### src/rtl/decoded_msg_uart_if.sv
// Read port of the decoded-message RAM: the UART block masters the address and
// strobe, and the RAM returns data two cycles after the address is presented.
interface decoded_msg_uart_if;
    logic [4:0] ram_address;
    logic       ram_rden;
    logic [7:0] ram_q;

    modport master (output ram_address, output ram_rden, input ram_q);
    modport slave  (input ram_address, input ram_rden, output ram_q);
endinterface

### src/rtl/decoded_msg_uart.sv
// Sends the decoded message over an 8N1 UART line, followed by CR LF, whenever success rises.
// Define KEY_HEADER_EN to prefix the message with "K<six hex key digits>:".
module decoded_msg_uart #(
    parameter int CLKS_PER_BIT = 434,
    parameter int MSG_LEN      = 32
) (
    input  logic                      clk,
    input  logic                      reset_n,
    input  logic                      success,
    input  logic [23:0]               secret_key,
    decoded_msg_uart_if.master        ram,
    output logic                      uart_tx,
    output logic                      busy,
    output logic                      done
);

    localparam logic [3:0] S_IDLE     = 4'd0;
    localparam logic [3:0] S_HDR      = 4'd1;
    localparam logic [3:0] S_RD_ADDR  = 4'd2;
    localparam logic [3:0] S_RD_WAIT  = 4'd3;
    localparam logic [3:0] S_TX_START = 4'd4;
    localparam logic [3:0] S_TX_DATA  = 4'd5;
    localparam logic [3:0] S_TX_STOP  = 4'd6;
    localparam logic [3:0] S_EOL      = 4'd7;
    localparam logic [3:0] S_DONE     = 4'd8;

    localparam logic [1:0] K_MSG = 2'd0;
    localparam logic [1:0] K_HDR = 2'd1;
    localparam logic [1:0] K_EOL = 2'd2;

    localparam logic [15:0] CNT_LAST = 16'(CLKS_PER_BIT - 1);
    localparam logic [15:0] CNT_PRE  = 16'(CLKS_PER_BIT - 2);
    localparam logic [4:0]  IDX_LAST = 5'(MSG_LEN - 1);

    function automatic logic [7:0] hex_ascii(input logic [3:0] nib);
        if (nib < 4'd10) hex_ascii = 8'h30 + {4'h0, nib};
        else             hex_ascii = 8'h37 + {4'h0, nib};
    endfunction

    function automatic logic [7:0] hdr_char(input logic [2:0] sel, input logic [23:0] key);
        case (sel)
            3'd0:    hdr_char = 8'h4B;
            3'd1:    hdr_char = hex_ascii(key[23:20]);
            3'd2:    hdr_char = hex_ascii(key[19:16]);
            3'd3:    hdr_char = hex_ascii(key[15:12]);
            3'd4:    hdr_char = hex_ascii(key[11:8]);
            3'd5:    hdr_char = hex_ascii(key[7:4]);
            3'd6:    hdr_char = hex_ascii(key[3:0]);
            default: hdr_char = 8'h3A;
        endcase
    endfunction

    logic [3:0]  state_q, state_d;
    logic [15:0] cnt_q, cnt_d;
    logic [2:0]  bit_q, bit_d;
    logic [7:0]  shift_q, shift_d;
    logic [4:0]  idx_q, idx_d;
    logic [1:0]  kind_q, kind_d;
    logic [2:0]  sub_q, sub_d;
    logic [23:0] key_q, key_d;
    logic        wait_q, wait_d;
    logic        success_q, armed_q;
    logic        tx_q, tx_d, rden_q, rden_d, busy_q, busy_d, done_q, done_d;
    logic [4:0]  addr_q, addr_d;
    logic        start_s, bit_end_s;

    // A start needs success seen low since reset (armed) and then a fresh rising edge.
    assign start_s   = success && !success_q && armed_q &&
                       ((state_q == S_IDLE) || (state_q == S_DONE));
    assign bit_end_s = (cnt_q == CNT_LAST);

    // Next-state logic for the sequencer, the bit timer and the registered outputs.
    always_comb begin
        state_d = state_q;
        cnt_d   = cnt_q;
        bit_d   = bit_q;
        shift_d = shift_q;
        idx_d   = idx_q;
        kind_d  = kind_q;
        sub_d   = sub_q;
        key_d   = key_q;
        wait_d  = wait_q;
        case (state_q)
            S_IDLE, S_DONE: begin
                if (start_s) begin
                    key_d = secret_key;
                    idx_d = 5'd0;
                    cnt_d = 16'd0;
`ifdef KEY_HEADER_EN
                    state_d = S_HDR;
`else
                    state_d = S_RD_ADDR;
`endif
                end else begin
                    state_d = state_q;
                end
            end
            S_HDR: begin
                kind_d  = K_HDR;
                sub_d   = 3'd0;
                shift_d = hdr_char(3'd0, key_q);
                cnt_d   = 16'd0;
                state_d = S_TX_START;
            end
            S_RD_ADDR: begin
                kind_d  = K_MSG;
                wait_d  = 1'b0;
                state_d = S_RD_WAIT;
            end
            S_RD_WAIT: begin
                if (wait_q) begin
                    shift_d = ram.ram_q;
                    cnt_d   = 16'd0;
                    state_d = S_TX_START;
                end else begin
                    wait_d = 1'b1;
                end
            end
            S_TX_START: begin
                if (bit_end_s) begin
                    cnt_d   = 16'd0;
                    bit_d   = 3'd0;
                    state_d = S_TX_DATA;
                end else begin
                    cnt_d = cnt_q + 16'd1;
                end
            end
            S_TX_DATA: begin
                if (bit_end_s) begin
                    cnt_d   = 16'd0;
                    shift_d = {1'b0, shift_q[7:1]};
                    if (bit_q == 3'd7) state_d = S_TX_STOP;
                    else               bit_d   = bit_q + 3'd1;
                end else begin
                    cnt_d = cnt_q + 16'd1;
                end
            end
            S_TX_STOP: begin
                // EOL takes the last stop cycle of the final message byte so CR follows with no gap.
                if ((kind_q == K_MSG) && (idx_q == IDX_LAST) && (cnt_q == CNT_PRE)) begin
                    cnt_d   = 16'd0;
                    state_d = S_EOL;
                end else if (bit_end_s) begin
                    cnt_d = 16'd0;
                    case (kind_q)
                        K_MSG: begin
                            if (idx_q != IDX_LAST) begin
                                idx_d   = idx_q + 5'd1;
                                state_d = S_RD_ADDR;
                            end else begin
                                state_d = S_EOL;
                            end
                        end
                        K_HDR: begin
                            if (sub_q == 3'd7) begin
                                state_d = S_RD_ADDR;
                            end else begin
                                sub_d   = sub_q + 3'd1;
                                shift_d = hdr_char(sub_q + 3'd1, key_q);
                                state_d = S_TX_START;
                            end
                        end
                        K_EOL: begin
                            if (sub_q == 3'd0) begin
                                sub_d   = 3'd1;
                                shift_d = 8'h0A;
                                state_d = S_TX_START;
                            end else begin
                                state_d = S_DONE;
                            end
                        end
                        default: state_d = S_IDLE;
                    endcase
                end else begin
                    cnt_d = cnt_q + 16'd1;
                end
            end
            S_EOL: begin
                kind_d  = K_EOL;
                sub_d   = 3'd0;
                shift_d = 8'h0D;
                cnt_d   = 16'd0;
                state_d = S_TX_START;
            end
            default: state_d = S_IDLE;
        endcase

        case (state_d)
            S_TX_START: tx_d = 1'b0;
            S_TX_DATA:  tx_d = shift_d[0];
            default:    tx_d = 1'b1;
        endcase
        rden_d = (state_d == S_RD_ADDR);
        if (state_d == S_RD_ADDR) addr_d = idx_d;
        else                      addr_d = addr_q;
        busy_d = (state_d != S_IDLE) && (state_d != S_DONE);
        done_d = (state_d == S_DONE);
    end

    // State, datapath and output registers with asynchronous reset to an idle line.
    always_ff @(posedge clk or negedge reset_n) begin
        if (!reset_n) begin
            state_q   <= S_IDLE;
            cnt_q     <= 16'd0;
            bit_q     <= 3'd0;
            shift_q   <= 8'd0;
            idx_q     <= 5'd0;
            kind_q    <= K_MSG;
            sub_q     <= 3'd0;
            key_q     <= 24'd0;
            wait_q    <= 1'b0;
            success_q <= 1'b0;
            armed_q   <= 1'b0;
            tx_q      <= 1'b1;
            rden_q    <= 1'b0;
            addr_q    <= 5'd0;
            busy_q    <= 1'b0;
            done_q    <= 1'b0;
        end else begin
            state_q   <= state_d;
            cnt_q     <= cnt_d;
            bit_q     <= bit_d;
            shift_q   <= shift_d;
            idx_q     <= idx_d;
            kind_q    <= kind_d;
            sub_q     <= sub_d;
            key_q     <= key_d;
            wait_q    <= wait_d;
            success_q <= success;
            armed_q   <= armed_q | ~success;
            tx_q      <= tx_d;
            rden_q    <= rden_d;
            addr_q    <= addr_d;
            busy_q    <= busy_d;
            done_q    <= done_d;
        end
    end

    assign uart_tx         = tx_q;
    assign busy            = busy_q;
    assign done            = done_q;
    assign ram.ram_rden    = rden_q;
    assign ram.ram_address = addr_q;

endmodule

### src/flat_wrapper.sv
// flat-port wrapper written by rule: the top's interface ports become plain ports
module decoded_msg_uart_flat 
#(
    parameter int CLKS_PER_BIT = 434,
    parameter int MSG_LEN      = 32
)
  (clk, reset_n, success, secret_key, uart_tx, busy, done, ram_ram_address, ram_ram_rden, ram_ram_q);
  decoded_msg_uart_if ram_i ();
  input  logic clk;
  input  logic reset_n;
  input  logic success;
  input  logic [23:0] secret_key;
  output logic uart_tx;
  output logic busy;
  output logic done;
  output wire logic [$bits(ram_i.ram_address)-1:0] ram_ram_address;
  output wire logic [$bits(ram_i.ram_rden)-1:0] ram_ram_rden;
  input wire logic [$bits(ram_i.ram_q)-1:0] ram_ram_q;
  assign ram_ram_address = ram_i.ram_address;
  assign ram_ram_rden = ram_i.ram_rden;
  assign ram_i.ram_q = ram_ram_q;
  decoded_msg_uart #(.CLKS_PER_BIT(CLKS_PER_BIT), .MSG_LEN(MSG_LEN)) u_core (.clk(clk), .reset_n(reset_n), .success(success), .secret_key(secret_key), .ram(ram_i), .uart_tx(uart_tx), .busy(busy), .done(done));
endmodule
### config.mk
export PLATFORM = asap7
export DESIGN_NAME = decoded_msg_uart_flat
export DESIGN_NICKNAME = d
export VERILOG_FILES = /design/src/rtl/decoded_msg_uart_if.sv /design/src/rtl/decoded_msg_uart.sv /design/src/flat_wrapper.sv
export SDC_FILE = /design/constraint.sdc
export NUM_CORES = 1
export LEC_CHECK = 0
export BUFFER_PORTS_ARGS = -buffer_cell BUFx2_ASAP7_75t_R
export CAP_MARGIN = 20
export CORE_MARGIN = 1
export CORE_UTILIZATION = 50
export CORNER = BC
export CTS_CLUSTER_SIZE = 24
export DETAILED_ROUTE_END_ITERATION = 12
export GPL_TIMING_DRIVEN = 1
export PLACE_DENSITY = 0.7
export SLEW_MARGIN = 10
export SYNTH_ARGS = -nofsm -noshare
export SYNTH_HDL_FRONTEND = slang
export SYNTH_SLANG_ARGS = --single-unit
### constraint.sdc
# times in ps, capacitances in fF
create_clock -name clk -period 410 [get_ports clk]
set_clock_uncertainty 15 [all_clocks]
set_input_delay 0 -clock clk [delete_from_list [all_inputs] [get_ports clk]]
set_output_delay 0 -clock clk [all_outputs]
set_load 2 [all_outputs]
Word level (Yosys, flattened, before mapping)
Cells that the tools add are included.
{"block": "classes", "addsub": 16, "order_cmp": 6, "n_eq_ne": 37, "muxes": 51, "bitwise_logic": 2, "n_reduce_logical": 27}
{"operator": "$mux W8", "n": 12}
{"operator": "$add A6 B4 Y7 const A", "n": 12}
{"operator": "$pmux W16 S5", "n": 1}
{"operator": "$mux W16", "n": 4}
{"operator": "$pmux W8 S7", "n": 1}
{"operator": "$pmux W8 S5", "n": 1}
{"operator": "$eq A16 B9 Y1 const B", "n": 2}
{"operator": "$mux W4", "n": 8}
{"operator": "$pmux W4 S7", "n": 1}
{"operator": "$mux W3", "n": 9}
{"operator": "$mux W5", "n": 5}
{"operator": "$eq A4 B3 Y1 const B", "n": 6}
{"operator": "$lt A4 B4 Y1 const B", "n": 6}
{"operator": "$pmux W3 S2", "n": 3}
{"operator": "$add A16 B1 Y16 const B", "n": 1}
{"operator": "$pmux W8 S2", "n": 1}
{"operator": "$eq A3 B3 Y1 const B", "n": 5}
{"operator": "$eq A4 B2 Y1 const B", "n": 3}
{"operator": "$pmux W4 S3", "n": 1}
{"operator": "$ne A2 B1 Y1 const B", "n": 5}
{"operator": "$pmux W5 S2", "n": 1}
{"operator": "$reduce_bool A5 Y1", "n": 2}
{"operator": "$eq A4 B4 Y1 const B", "n": 2}
{"operator": "$reduce_and A8 Y1", "n": 1}
{"operator": "31 further kinds", "n": 46}
{"block": "word_totals", "register_bits": 77, "in_bits": 35, "out_inout_bits": 9, "word_cells": 156}

Depth between registers and ports, before layout
Gate-level depths: netlist of run 1.
{"block": "logic_depth", "word_depth": 9, "depth_mapped": 9, "depth_no_buf": 7}

Worst setup path before layout of run 1
No wires, ideal clock.
{"block": "synth_path", "path_kind": "register to register", "from": "register u_core.state_q[0]", "to": "register u_core.cnt_q[13]", "setup_ps": 14.5, "arrival_time_ps": 220.4, "t_required_ps": 380.5, "path_slack_ps": 160.1, "path_stages_with_launch": 7, "path_buffers": 1, "period_less_slack_ps": 249.9, "cell_sequence": "DFFASRHQNx1 -> BUFx3 -> OR5x1 -> NAND3x1 -> OR3x1 -> XOR2x2 -> AND2x4"}
{"block": "synth_between", "elab_chain_cells": 5, "word_cells_on_any_way": 18, "cone_classes": "9 x eq/ne; 1 x mux; 8 x reduce/logical"}
{"item": "start: declaration", "line_no": "decoded_msg_uart.sv:53", "source": "logic [3:0] state_q, state_d;"}
{"item": "start signal: assignment", "line_no": "decoded_msg_uart.sv:220", "source": "state_q <= state_d;"}
{"item": "$eq A4 B4 Y1 / $logic_not A4 Y1 (equally long branches)", "line_no": "decoded_msg_uart.sv:69, decoded_msg_uart.sv:83"}
{"item": "$logic_or A1 B1 Y1", "line_no": "decoded_msg_uart.sv:69", "source": "((state_q == S_IDLE) || (state_q == S_DONE));"}
{"item": "$logic_and A1 B1 Y1", "line_no": "decoded_msg_uart.sv:68", "source": "assign start_s = success && !success_q && armed_q &&"}
{"item": "$ne A2 B1 Y1 (no line)"}
{"item": "$reduce_and A3 Y1 (no line)"}
{"item": "end signal: assignment", "line_no": "decoded_msg_uart.sv:221", "source": "cnt_q <= cnt_d;"}
{"item": "end: declaration", "line_no": "decoded_msg_uart.sv:54", "source": "logic [15:0] cnt_q, cnt_d;"}
Parallel ways exist; a longest one is shown, timed or not.
A chain may end at the register's enable or synchronous reset.

Worst setup path in the final report of run 1
{"block": "layout_path", "from": "register u_core.state_q[0]", "to": "register u_core.shift_q[4]"}
{"block": "layout_between", "elab_chain_cells": 3, "word_cells_on_any_way": 15, "cone_classes": "12 x eq/ne; 1 x mux; 2 x reduce/logical"}
{"item": "$eq A4 B3 Y1, or another cell as far along", "line_no": "decoded_msg_uart.sv:83", "source": "case (state_q)"}
{"item": "$ne A3 B2 Y1 (no line), or another cell as far along"}
{"item": "$reduce_and A8 Y1 (no line)"}
{"item": "end signal: assignment", "line_no": "decoded_msg_uart.sv:223", "source": "shift_q <= shift_d;"}
{"item": "end: declaration", "line_no": "decoded_msg_uart.sv:56", "source": "logic [7:0] shift_q, shift_d;"}
Parallel ways exist; a longest one is shown, timed or not.

==> results by stage, run 1 <==
Cells and area:
- The count of non-filler cells in the finished layout is 870.
- In the final layout, the share of cells above drive strength 1 is between 40% and 50%.
- The post-layout net count is 812.
- The post-route standard cell area excluding fillers is 91.9 sq um.
- The area growth from synthesis to final layout is 25.7%.
- Cells fill between 60 and 70% of the core in the end.
- The number of antenna diodes in the final layout is 0.

Worst hold path:
- The worst hold path passes through 6 cells.
- The path class of the tightest hold or removal check is in -> reg.
- For hold timing, the worst endpoint is u_core.shift_q[2]$_DFFE_PN0P_.
- In this run the most critical hold path is launched from ram_ram_q[2].

Worst setup path:
- The reg-to-reg setup timing slack is 99 ps.
- The cell type of the slowest stage on the worst timing path is DFFASRHQNx1.
- The maximum net fanout on the critical path is 15.
- The worst-case reg-to-reg path depth is 6.
- Walking the worst path, the cells encountered are INVx2, OR4x1, AO32x2, OA211x2, AOI22x1, BUFx2.
- The type of the worst setup path is reg -> reg.
- Data on the critical path is required at its endpoint by roughly 430 ps.
- In this run the critical register-to-register path is launched from u_core.state_q[0]$_DFF_PN0_.
- On the worst path, the slowest cell contributes a delay of ~84 ps.
- The data arrival time of the critical path is around 330 ps.
- The worst register-to-register path ends at u_core.shift_q[4]$_DFFE_PN0P_.
- The startpoint type of the worst setup path is a flop.
- The endpoint type of the worst setup path is a flop.

Clock network:
- The TritonCTS clock tree is built.
- The CTS clock-pin slew for the worst setup and hold paths is 18 ps.
- Counting along the longest clock path gives a buffer depth of 2.
- Buffers added to address setup during post-CTS repair amount to 0.
- In this run, CTS created clock tree buffers numbering 9.
- After clock tree synthesis, the repair step resized 0 gates.
- For the worst-skew pair, the clock arrives at the later sink with an insertion delay of 48 ps.
- The post-cts hold buffer count is 138.
- The depth of the CTS H-tree is 3.
- In this run the clock root is driven by a BUFx4.
- The number of clock sinks is 76.

Outcome:
- The flow ran to the end, and the final reports show no timing, DRC or antenna violations.

STA:
- The max-slew headroom at the worst pin is 47.2%.
- Across all setup checks in the final design, the least slack found is around 100 ps.
- The final-layout worst hold slack is 3.29 ps.
- The max-slew violation total from the final report is 0.
- Setup repair after global routing left no endpoint under its margin.
- The total of endpoints with negative setup slack in the final report is 0.
- The upper clock frequency limit is 3220 MHz.
- Of the available clock period, the critical path in the final layout requires 75.9%.
- The shortest period the worst path allows is just over 300 ps.
- The final hold violation count was 0.
- For the pin with the worst max-slew slack, the measured transition is 169 ps.
- The sum of negative setup slack is 0 ps.

Yosys:
- By count the netlist is led by 76 x DFFASRHQNx1, 62 x INVx1, 50 x AO21x1.
- Synthesis inferred 76 register bits.
- The number of warnings issued by yosys is 1.
- Yosys attributes the largest share of cell area to DFFASRHQNx1 39%, AO21x1 6.0%, AND2x2 4.7%.
- The most used flip-flop cell after synthesis is DFFASRHQNx1.
- Synthesis produced a netlist whose cell count is about 530.
- The per-instance average area after synthesis is 0.138 sq um.
- The sequential area share after synthesis is 39.4%.
- Of all flip-flops after synthesis, the portion carrying an async set or reset was 100%.
- The area share of the largest cell type after synthesis is 39.4%.
- The synthesized netlist contains 45 unique library cells.
- The most common cell in the synthesized netlist is DFFASRHQNx1.
- The synthesized design spends more area on one cell type than any other, namely DFFASRHQNx1.
- In this run the cell area of the synthesized design comes to 73.1 sq um.

Global routing:
- Entering global routing, the biggest net connects between 50 and 60 pins.
- The first global-routing pass estimated 2.51 mm of wire.
- The remaining global-route overflow is 0.
- Global routing used 9.72% of the available tracks.
- The number of global-route vias before repair is 5445.

Die:
- From left edge to right edge, the die measures 14.1 um.
- The area of the core is 143 sq um.
- The floorplan die height is ~14 um.
- The floorplan row count is 44.
- The die covers 199 sq um.
- Once the floorplan was initialized, standard cells occupied 51.1% of the core.
- The count of boundary I/O pins is 44.

Route:
- For this block, the initial DRC count from the detailed router was roughly 180.
- The total number of vias is about 5900.
- In this run the remaining antenna-violating nets after routing total 0.
- After detailed routing, the number of remaining DRC violations is 0.
- After detailed routing, the total wire length is ~1.5 mm.
- The per-cell routed wire length is 1.76 um.
- The detailed-routing iteration count for the pre-antenna-repair pass is 4.
- The vias per cell is 6.79.

Power and ir drop:
- VDD sags by at most 4.09 mV.
- For this design the ratio of total power to cell area is ~17000 mW/mm^2.
- Summed over all cells, the static leakage comes to 47.3 nW.
- The total power is 1.58 mW.

Placement:
- Detailed placement ended at an HPWL of roughly 1.1 mm.
- The placement-stage worst setup slack is 118 ps.
- The instance area after placement is 80.2 sq um.
- The final weighted congestion of routability-driven global placement is 0.599.
- The cell total after placement is 715.
- Port buffering added 43 buffers.

Run:
- The count of max-cap constraint violations is 0.
[worst max-delay path, delay by kind of cell (launching register included)]
kind / cells / cell delay (ps)
AOI/OAI and AO/OA: 3 / 95
DFF: 1 / 84
and+or+nand+nor: 1 / 55
buffers and inverters: 2 / 42
[worst max path at each step]
| stage | startpoint | endpoint | slack (ps) | cells after the start |
|---|---|---|---|---|
| after floorplan | u_core.state_q[0]$_DFF_PN0_ | u_core.cnt_q[13]$_DFFE_PN0P_ | 160 | 6 |
| after global placement | u_core.state_q[0]$_DFF_PN0_ | u_core.ram.ram_address[1]$_DFFE_PN0P_ | 122 | 6 |
| after detailed placement | u_core.state_q[0]$_DFF_PN0_ | u_core.ram.ram_address[3]$_DFFE_PN0P_ | 118 | 6 |
| after CTS | u_core.state_q[0]$_DFF_PN0_ | u_core.shift_q[4]$_DFFE_PN0P_ | 106 | 6 |
| after global routing | u_core.state_q[0]$_DFF_PN0_ | u_core.shift_q[4]$_DFFE_PN0P_ | 96 | 6 |
| final | u_core.state_q[0]$_DFF_PN0_ | u_core.shift_q[4]$_DFFE_PN0P_ | 99 | 6 |
[placed cells by master (no fill, tap or decap), drive strengths merged]
cell / count
AND4: 20
AOI21: 3
OA21: 24
TIEHI: 76
XNOR2: 5
NOR2: 19
AND3: 30
BUF: 195
AO31: 5
XOR2: 9
OA211: 8
NOR3: 1
OAI21: 9
OA31: 7
DFFASRHQN: 76
AO32: 12
AOI211: 2
NAND2: 35
NAND3: 4
AO221: 6
AO21: 52
OR2: 7
AND2: 45
OR3: 23
AND5: 4
INV: 69
OA22: 2
AOI22: 5
OA33: 1
OR4: 17
OR5: 11
[kinds of logic (layout without fill, tap and decap cells)]
kind of cell | after synthesis | in the layout | share of synthesized area, %
AND/OR/NAND/NOR | 216 | 216 | 29.0
other | 1 | 76 | 0.0598
XOR/XNOR | 14 | 14 | 3.07
buffers and inverters | 86 | 264 | 6.70
flip-flops | 76 | 76 | 39.4
AO/OA/AOI/OAI | 136 | 136 | 21.7
[flip-flops by register name (all words and copies together), names as in the netlist]
| register | cells |
|---|---|
| u_core.uart_tx | 1 |
| u_core.bit_q | 3 |
| u_core.sub_q | 3 |
| u_core.ram.ram_address | 5 |
| u_core.busy | 1 |
| u_core.key_q | 24 |
| u_core.success_q | 1 |
| u_core.cnt_q | 16 |
| u_core.wait_q | 1 |
| u_core.kind_q | 2 |
| u_core.shift_q | 8 |
| u_core.ram.ram_rden | 1 |
| u_core.armed_q | 1 |
| u_core.done | 1 |
| u_core.state_q | 3 |
| u_core.idx_q | 5 |
[area by class of cell]
type                       count  area [sq um]
tie                           76          3.32
fill                         791          51.2
inverter                      64          2.83
tap                           88          2.57
sequential                    76          28.8
multi-input combinational    366          39.3
timing repair buffer         184          13.4
clock buffer                  11          1.17
clock inverter                 5         0.423
[where the power goes]
| part | total [mW] | switching (mW) | internal, mW |
|---|---|---|---|
| Clock | 0.178 | 0.103 | 0.0741 |
| Sequential | 0.493 | 0.117 | 0.375 |
| Combinational | 0.914 | 0.452 | 0.462 |
[layer usage]
layer / up-vias / track usage (%) / routed length (um)
M7: - / 0 / 0
M6: 0 / 0 / 0
M5: 0 / 2.43 / 31
M4: 37 / 2.33 / 165
M3: 357 / 19.1 / 744
M2: 3208 / 23.6 / 589
M1: 2302 / - / -
Note: power is estimated with default switching activity, not from simulation.
==> inputs of run 2 (changes only) <==
- clock period: 410 -> 305 ps (I/O delays scaled with it)
==> results by stage, run 2 (synthesized netlist as in run 1, its figures left out) <==
Outcome:
- The flow ran to the end, and the final reports show no timing, DRC or antenna violations.

STA:
- The sum of negative setup slack is 0 ps (unchanged).
- The total of endpoints with negative setup slack in the final report is 0 (unchanged).
- The post-route clock period utilization is 91.8% (+16 points).
- The max-slew violation total from the final report came to 0 (unchanged).
- The max-slew headroom at the worst pin is 75.0% (+28 points).
- The final hold violation count was 0 (unchanged).
- The transition at the pin with the smallest max-transition slack is 80.1 ps (-88.9 ps).
- The minimum setup slack in the final design is 25.1 ps (-73.9 ps).
- The upper clock frequency limit is 3570 MHz (+11%).
- Setup repair after global routing left no endpoint under its margin.
- The shortest period the worst path allows is 280 ps (-31.1 ps).

Run:
- The count of max-cap constraint violations is 0 (unchanged).

Worst setup path:
- The worst-case reg-to-reg path depth is 7 (+1).
- The maximum net fanout on the critical path is 8 (-7).
- The data arrival time of the critical path is 300 ps (-30 ps).
- The type of the worst setup path is reg -> reg.
- The worst setup path is captured at a flop.
- The data required time at the worst endpoint is 325 ps (-104 ps).
- The startpoint type of the worst setup path is a flop.

Die:
- The initial standard-cell utilization of the core came to 51.1% (unchanged).
- The count of boundary I/O pins came to 44 (unchanged).
- The die width was 14.1 um (unchanged).
- The die area is 199 sq um (unchanged).
- The floorplan row count is 44 (unchanged).
- The area of the core came to 143 sq um (unchanged).
- The floorplan die height is 14.1 um (unchanged).

Clock network:
- The maximum number of buffers from clock root to sink is 2 (unchanged).
- The depth of the CTS H-tree is 3 (unchanged).
- The total clock buffers created by CTS is 9 (unchanged).
- TritonCTS built the clock tree.
- Clock tree synthesis selected as its root buffer the cell BUFx4.
- The number of clock sinks was 76 (unchanged).
- The post-cts gate resize count was 0 (unchanged).
- The clock latency on the worst-skew pair is 49 ps (about the same).
- The CTS clock-pin slew for the worst setup and hold paths is 18 ps (about the same).

Global routing:
- The combined global-route utilization of all metal layers is 10.0% (+0.33 points).
- The first-pass GRT wire length is 2.58 mm (+2.7%).
- The remaining global-route overflow is 0 (unchanged).
- The number of global-route vias before repair is 5434 (-0.20%).
- The maximum number of pins on one net before global-route repair came to 46 (-9.8%).

Placement:
- The final weighted congestion of routability-driven global placement came to 0.594 (-0.77%).
- The number of I/O port buffers was 43 (unchanged).
- The placement-stage worst setup slack is 36.0 ps (-81.6 ps).
- The placed wire-length estimate after detailed placement is 1.11 mm (+3.3%).

Cells and area:
- The largest registers in the layout are u_core.key_q (24), u_core.cnt_q (16), u_core.shift_q (8).
- The top cell types in the final layout, fill and taps aside, are 180 x BUFx2, 76 x DFFASRHQNx1, 76 x TIEHIx1, 62 x INVx1, 50 x AO21x1.
- The number of diodes is 0 (unchanged).
- The library cell used most frequently in the layout, excluding fill and tap cells, is BUFx2.
- The flip-flop count of the largest register after layout is 24 (unchanged).
- Relative to the synthesized area, the layout overhead comes to 27.2%.
- The register with the most flip-flops in the final layout is u_core.key_q.
- The share of cells above drive strength 1 was 42.8% (+0.59 points).
- The post-layout net count is 820 (+0.99%).

Power and ir drop:
- The relative contribution of sequential cells to total power was 28.8% (-2.3 points).
- The combinational power share is 58.6% (+0.9 points).
- The leakage power figure was 48.7 nW (+3.0%).
- The worst voltage drop across the vdd grid came to 5.28 mV (+29%).
- The switching power as a share of total power came to 41.6% (-0.83 points).
- The clock power share is 12.6% (+1.4 points).
- The internal power summed over all cells is 1.28 mW (+41%).
- The ratio of total power to cell area is 23600 mW/mm^2 (+37%).
- The switching power total was 914 uW (+36%).

Worst hold path:
- The tightest min-delay check is of the in -> async type.

Route:
- The detailed-routed wire length on M3 is 767 um (+3.1%).
- The detailed-routing iteration count for the pre-antenna-repair pass is 4 (unchanged).
- The total routed wirelength came to 1.56 mm (+2.1%).
- The per-cell routed wire length is 1.78 um (+1.2%).
- The routed length on M2 is 589 um (unchanged).
- The amount of wire on M4 after detailed routing is 172 um (+4.2%).
- The number of design-rule violations left by the first detailed-router iteration is 173 (-2.8%).
- The number of nets with antenna violations after detailed routing is 0 (unchanged).
- The DRC violation count after routing is 0 (unchanged).
- The vias per cell came to 6.82 (+0.52%).
- The total number of vias was 5989 (+1.4%).
run 2: what timing repair did:
item | 4_1_cts | 5_1_grt
hold buffers | 137 | 0
endpoints found under the setup margin | 0 | 0
endpoints found under the hold margin | 74 | 0
setup buffers | 0 | 0
run 2: per-layer routing:
| layer | part of all wire (%) | global-route usage, % |
|---|---|---|
| M4 | 11 | 2.77 |
| M6 | 0 | 0 |
| M7 | 0 | 0 |
| M5 | 2.2 | 2.30 |
| M3 | 49 | 19.3 |
| M2 | 38 | 24.8 |
run 2: final timing paths:
kind                                              start                       endpoint  slack (ps)
hold / removal                                  reset_n      u_core.idx_q[1]$_DFF_PN0_         0.6
setup reg to reg           u_core.cnt_q[10]$_DFFE_PN0P_  u_core.shift_q[4]$_DFFE_PN0P_          25
setup / recovery           u_core.cnt_q[10]$_DFFE_PN0P_  u_core.shift_q[4]$_DFFE_PN0P_          25
max in group asynchronous                       reset_n    u_core.cnt_q[1]$_DFFE_PN0P_         224
hold reg to reg                u_core.armed_q$_DFF_PN0_       u_core.armed_q$_DFF_PN0_          23
min in group clk                           ram_ram_q[6]  u_core.shift_q[6]$_DFFE_PN0P_           2
run 2: final cells by class:
cell class | instances | area, sq um
Sequential cell | 76 | 28.8
Clock inverter | 4 | 0.350
Multi-Input combinational cell | 366 | 39.3
Inverter | 64 | 2.83
Timing Repair Buffer | 192 | 14.2
Fill cell | 793 | 50.1
Tap cell | 88 | 2.57
Clock buffer | 12 | 1.56
Tie cell | 76 | 3.32
run 2: power by group through the flow:
stage	registers [mW]	logic, mW	clock network [mW]
final	0.632	1.29	0.277
after global routing	0.640	1.34	0.291
after CTS	0.631	1.28	0.280
after detailed placement	0.640	1.16	0
after global placement	0.638	1.15	0
after floorplan	0.614	1.06	0
run 2: worst max-delay path, cell delays in order, from the launching register on:
cell and delay, ps:
DFFASRHQNx1 63, AND5x1 33, AND2x2 26, AND2x2 24, AO32x2 37, OA211x2 36
AOI22x1 12, BUFx2 15
run 2: through the flow:
step	hold WS, ps	std cells	utilization [%]	total power [mW]	instance area [sq um]
2_1_floorplan	-40.8	604	-	1.68	76.4
3_3_place_gp	-10.7	725	56.7	1.79	81.1
3_5_place_dp	-10.5	725	56.7	1.80	81.1
4_1_cts	0.913	878	65.0	2.19	93.0
5_1_grt	0.306	878	65.0	2.27	93.0
6_report	0.647	878	65.0	2.19	93.0
==> inputs of run 3 (changes only) <==
==> constraint.sdc (replaced) <==
# times in ps, capacitances in fF
create_clock -name clk -period 355 [get_ports clk]
set_clock_uncertainty 15 [all_clocks]
set_input_delay 0 -clock clk [delete_from_list [all_inputs] [get_ports clk]]
set_output_delay 0 -clock clk [all_outputs]
set_load 1 [all_outputs]
==> results by stage, run 3 (synthesized netlist as in run 1, its figures left out) <==
Cells and area:
- The post-layout net count came to 813 (-0.85%).
- The library cell used most frequently in the layout, excluding fill and tap cells, is BUFx2.
- Relative to the synthesized area, the layout overhead comes to 26.1%.
- The share of cells above drive strength 1 is 42.2% (-0.59 points).
- The multi-input logic area was 39.3 sq um (unchanged).
- The count of non-filler cells in the finished layout was 870 (-0.91%).
- The flip-flop count of the largest register after layout is 24 (unchanged).
- The post-route standard cell area excluding fillers is 92.2 sq um (-0.91%).
- In the layout the commonest cells are 181 x BUFx2, 76 x DFFASRHQNx1, 76 x TIEHIx1, 62 x INVx1, 50 x AO21x1.
- In the final layout, the registers with the most flip-flops are u_core.key_q (24), u_core.cnt_q (16), u_core.shift_q (8).
- The number of diodes was 0 (unchanged).
- The area occupied by registers is 28.8 sq um (unchanged).
- The final cell utilization of the core is 64.4% (-0.59 points).
- The largest register by flop count is u_core.key_q.
- The number of inserted filler cells in the final layout came to 789 (-0.50%).

Clock network:
- The post-CTS repair timing setup buffer count is 0 (unchanged).
- In this run the clock root is driven by a BUFx4.
- The total clock buffers created by CTS is 9 (unchanged).
- The maximum number of buffers from clock root to sink is 2 (unchanged).
- The CTS clock-pin slew for the worst setup and hold paths is 18 ps (about the same).
- The depth of the CTS H-tree was 3 (unchanged).
- The clock latency on the worst-skew pair is 48 ps (about the same).
- The number of clock sinks is 76 (unchanged).
- The post-cts gate resize count came to 0 (unchanged).
- The TritonCTS clock tree is built.

Route:
- The amount of wire on M4 after detailed routing is 140 um (-19%).
- The number of nets with antenna violations after detailed routing is 0 (unchanged).
- The total routed wirelength came to 1.55 mm (-0.70%).
- The routed length on M2 was 619 um (+5.1%).
- The number of design-rule violations left by the first detailed-router iteration was 173 (unchanged).
- The detailed-routing iteration count for the pre-antenna-repair pass is 4 (unchanged).
- The total number of vias is 5943 (-0.77%).
- The DRC violation count after routing is 0 (unchanged).
- The vias per cell was 6.83 (+0.14%).
- In this run the top signal layer used is M5.
- The detailed-routed wire length on M3 was 754 um (-1.7%).
- The per-cell routed wire length is 1.78 um (+0.21%).

Die:
- The count of boundary I/O pins came to 44 (unchanged).
- The area of the core is 143 sq um (unchanged).
- The floorplan row count is 44 (unchanged).
- The initial standard-cell utilization of the core was 51.1% (unchanged).
- The die width is 14.1 um (unchanged).
- The die area is 199 sq um (unchanged).
- The floorplan die height came to 14.1 um (unchanged).

STA:
- The shortest period the worst path allows is 291 ps (+11.5 ps).
- The max-slew violation total from the final report is 0 (unchanged).
- The sum of negative setup slack is 0 ps (unchanged).
- The minimum setup slack in the final design is 63.6 ps (+38.5 ps).
- The max-slew headroom at the worst pin is 62.4% (-13 points).
- The transition at the pin with the smallest max-transition slack is 120 ps (+40.3 ps).
- Setup repair after global routing left no endpoint under its margin.
- The post-route clock period utilization is 82.1% (-9.7 points).
- The upper clock frequency limit is 3430 MHz (-3.9%).
- The total of endpoints with negative setup slack in the final report is 0 (unchanged).
- The final hold violation count came to 0 (unchanged).

Worst setup path:
- The number of cells on the critical path came to 6 (-1).
- The data required time at the worst endpoint was 374 ps (+49 ps).
- The signal on the critical path passes through INVx2, OR4x1, AO32x2, OA211x2, AOI22x1, BUFx2.
- The first element of the critical path is u_core.state_q[0]$_DFF_PN0_.
- The buffers plus inverters on the worst setup path came to 2 (+1).
- The type of the worst setup path is reg -> reg.
- The startpoint type of the worst setup path is a flop.
- The endpoint type of the worst setup path is a flop.
- The reg-to-reg setup timing slack came to 64 ps (+39 ps).
- The worst-case reg-to-reg path depth is 6 (-1).
- The delay of the slowest critical-path stage is 69 ps (+5 ps).
- The data arrival time of the critical path is 310 ps (+10 ps).
- The maximum net fanout on the critical path is 10 (+2).
- The startpoint of the most critical register-to-register path is u_core.state_q[0]$_DFF_PN0_.
- The worst register-to-register path ends at u_core.shift_q[5]$_DFFE_PN0P_.
- The slowest stage of the critical path belongs to the cell DFFASRHQNx1.
- The cell family contributing the most delay on the critical path is compound AO/OA/AOI/OAI gates.

Power and ir drop:
- The clock power share is 11.6% (-1.0 points).
- The worst voltage drop across the vdd grid was 5.09 mV (-3.6%).
- The internal power summed over all cells came to 1.08 mW (-16%).
- The ratio of total power to cell area is 20000 mW/mm^2 (-15%).
- The switching power as a share of total power was 41.4% (-0.19 points).
- The relative contribution of sequential cells to total power came to 30.2% (+1.4 points).
- The combinational power share is 58.3% (-0.3 points).
- The switching power total was 763 uW (-17%).
- The leakage power figure is 47.8 nW (-1.9%).

Placement:
- The cell total after placement is 719 (-0.83%).
- The placed wire-length estimate after detailed placement is 1.11 mm (-0.33%).
- The final weighted congestion of routability-driven global placement is 0.593 (-0.20%).
- The placement-stage worst setup slack was 72.5 ps (+36.5 ps).
- The number of I/O port buffers is 43 (unchanged).
- The instance area after placement is 80.6 sq um (-0.65%).

Global routing:
- The number of global-route vias before repair is 5345 (-1.6%).
- The remaining global-route overflow is 0 (unchanged).
- The combined global-route utilization of all metal layers is 9.86% (-0.19 points).
- The maximum number of pins on one net before global-route repair was 46 (unchanged).
- The first-pass GRT wire length is 2.53 mm (-2.0%).

Worst hold path:
- The path class of the tightest hold or removal check is in -> async.

Outcome:
- The run finished with clean final reports.

Run:
- The count of max-cap constraint violations is 0 (unchanged).
[run 3: changes by cell type in the layout (fill, tap and decap cells not counted), sizes merged]
cell	before	now
BUF	204	199
INV	68	65
[run 3: power by group through the flow]
stage / registers [mW] / clock network, mW / logic (mW)
global route: 0.563 / 0.226 / 1.12
finish: 0.555 / 0.213 / 1.07
global placement: 0.559 / 0 / 0.959
floorplan: 0.527 / 0 / 0.909
CTS: 0.554 / 0.216 / 1.06
detailed placement: 0.561 / 0 / 0.967
[run 3: worst register-to-register path, delay by kind of cell (launching register included)]
family	cells	stage delay, ps
flops	1	69
simple gates	1	56
buf+inv	2	40
compound gates	3	99
[run 3: final cells by class]
type | count | area share [%]
clock inverters | 1 | 0.0791
well taps | 88 | 2.78
inverters | 64 | 3.07
flip-flops and latches | 76 | 31.3
repair buffers | 185 | 14.8
tie cells | 76 | 3.61
multi-input cells | 366 | 42.7
clock buffers | 14 | 1.72
[run 3: layer usage]
metal / vias to the layer above / GRT usage, %
M1: 2303 / -
M2: 3270 / 24.3
M3: 339 / 19.3
M4: 31 / 2.00
M5: 0 / 2.49
M6: 0 / 0
M7: - / 0
[run 3: worst max path at each step]
| stage | to | slack [ps] |
|---|---|---|
| floorplan | u_core.cnt_q[13]$_DFFE_PN0P_ | 105 |
| global placement | u_core.ram.ram_address[0]$_DFFE_PN0P_ | 81 |
| detailed placement | u_core.ram.ram_address[2]$_DFFE_PN0P_ | 72 |
| CTS | u_core.shift_q[4]$_DFFE_PN0P_ | 67 |
| global route | u_core.shift_q[4]$_DFFE_PN0P_ | 58 |
| finish | u_core.shift_q[5]$_DFFE_PN0P_ | 64 |
[run 3: timing repair]
item                       CTS  global route
setup endpoints to repair    0             0
hold endpoints to repair    77             0
hold buffers               136             0
[run 3: per-stage QoR]
stage / total power [mW] / hold slack (ps)
after floorplan: 1.44 / -40.8
after global placement: 1.52 / -11.0
after detailed placement: 1.53 / -10.8
after CTS: 1.83 / 2.10
after global routing: 1.91 / 1.84
final: 1.84 / 3.11
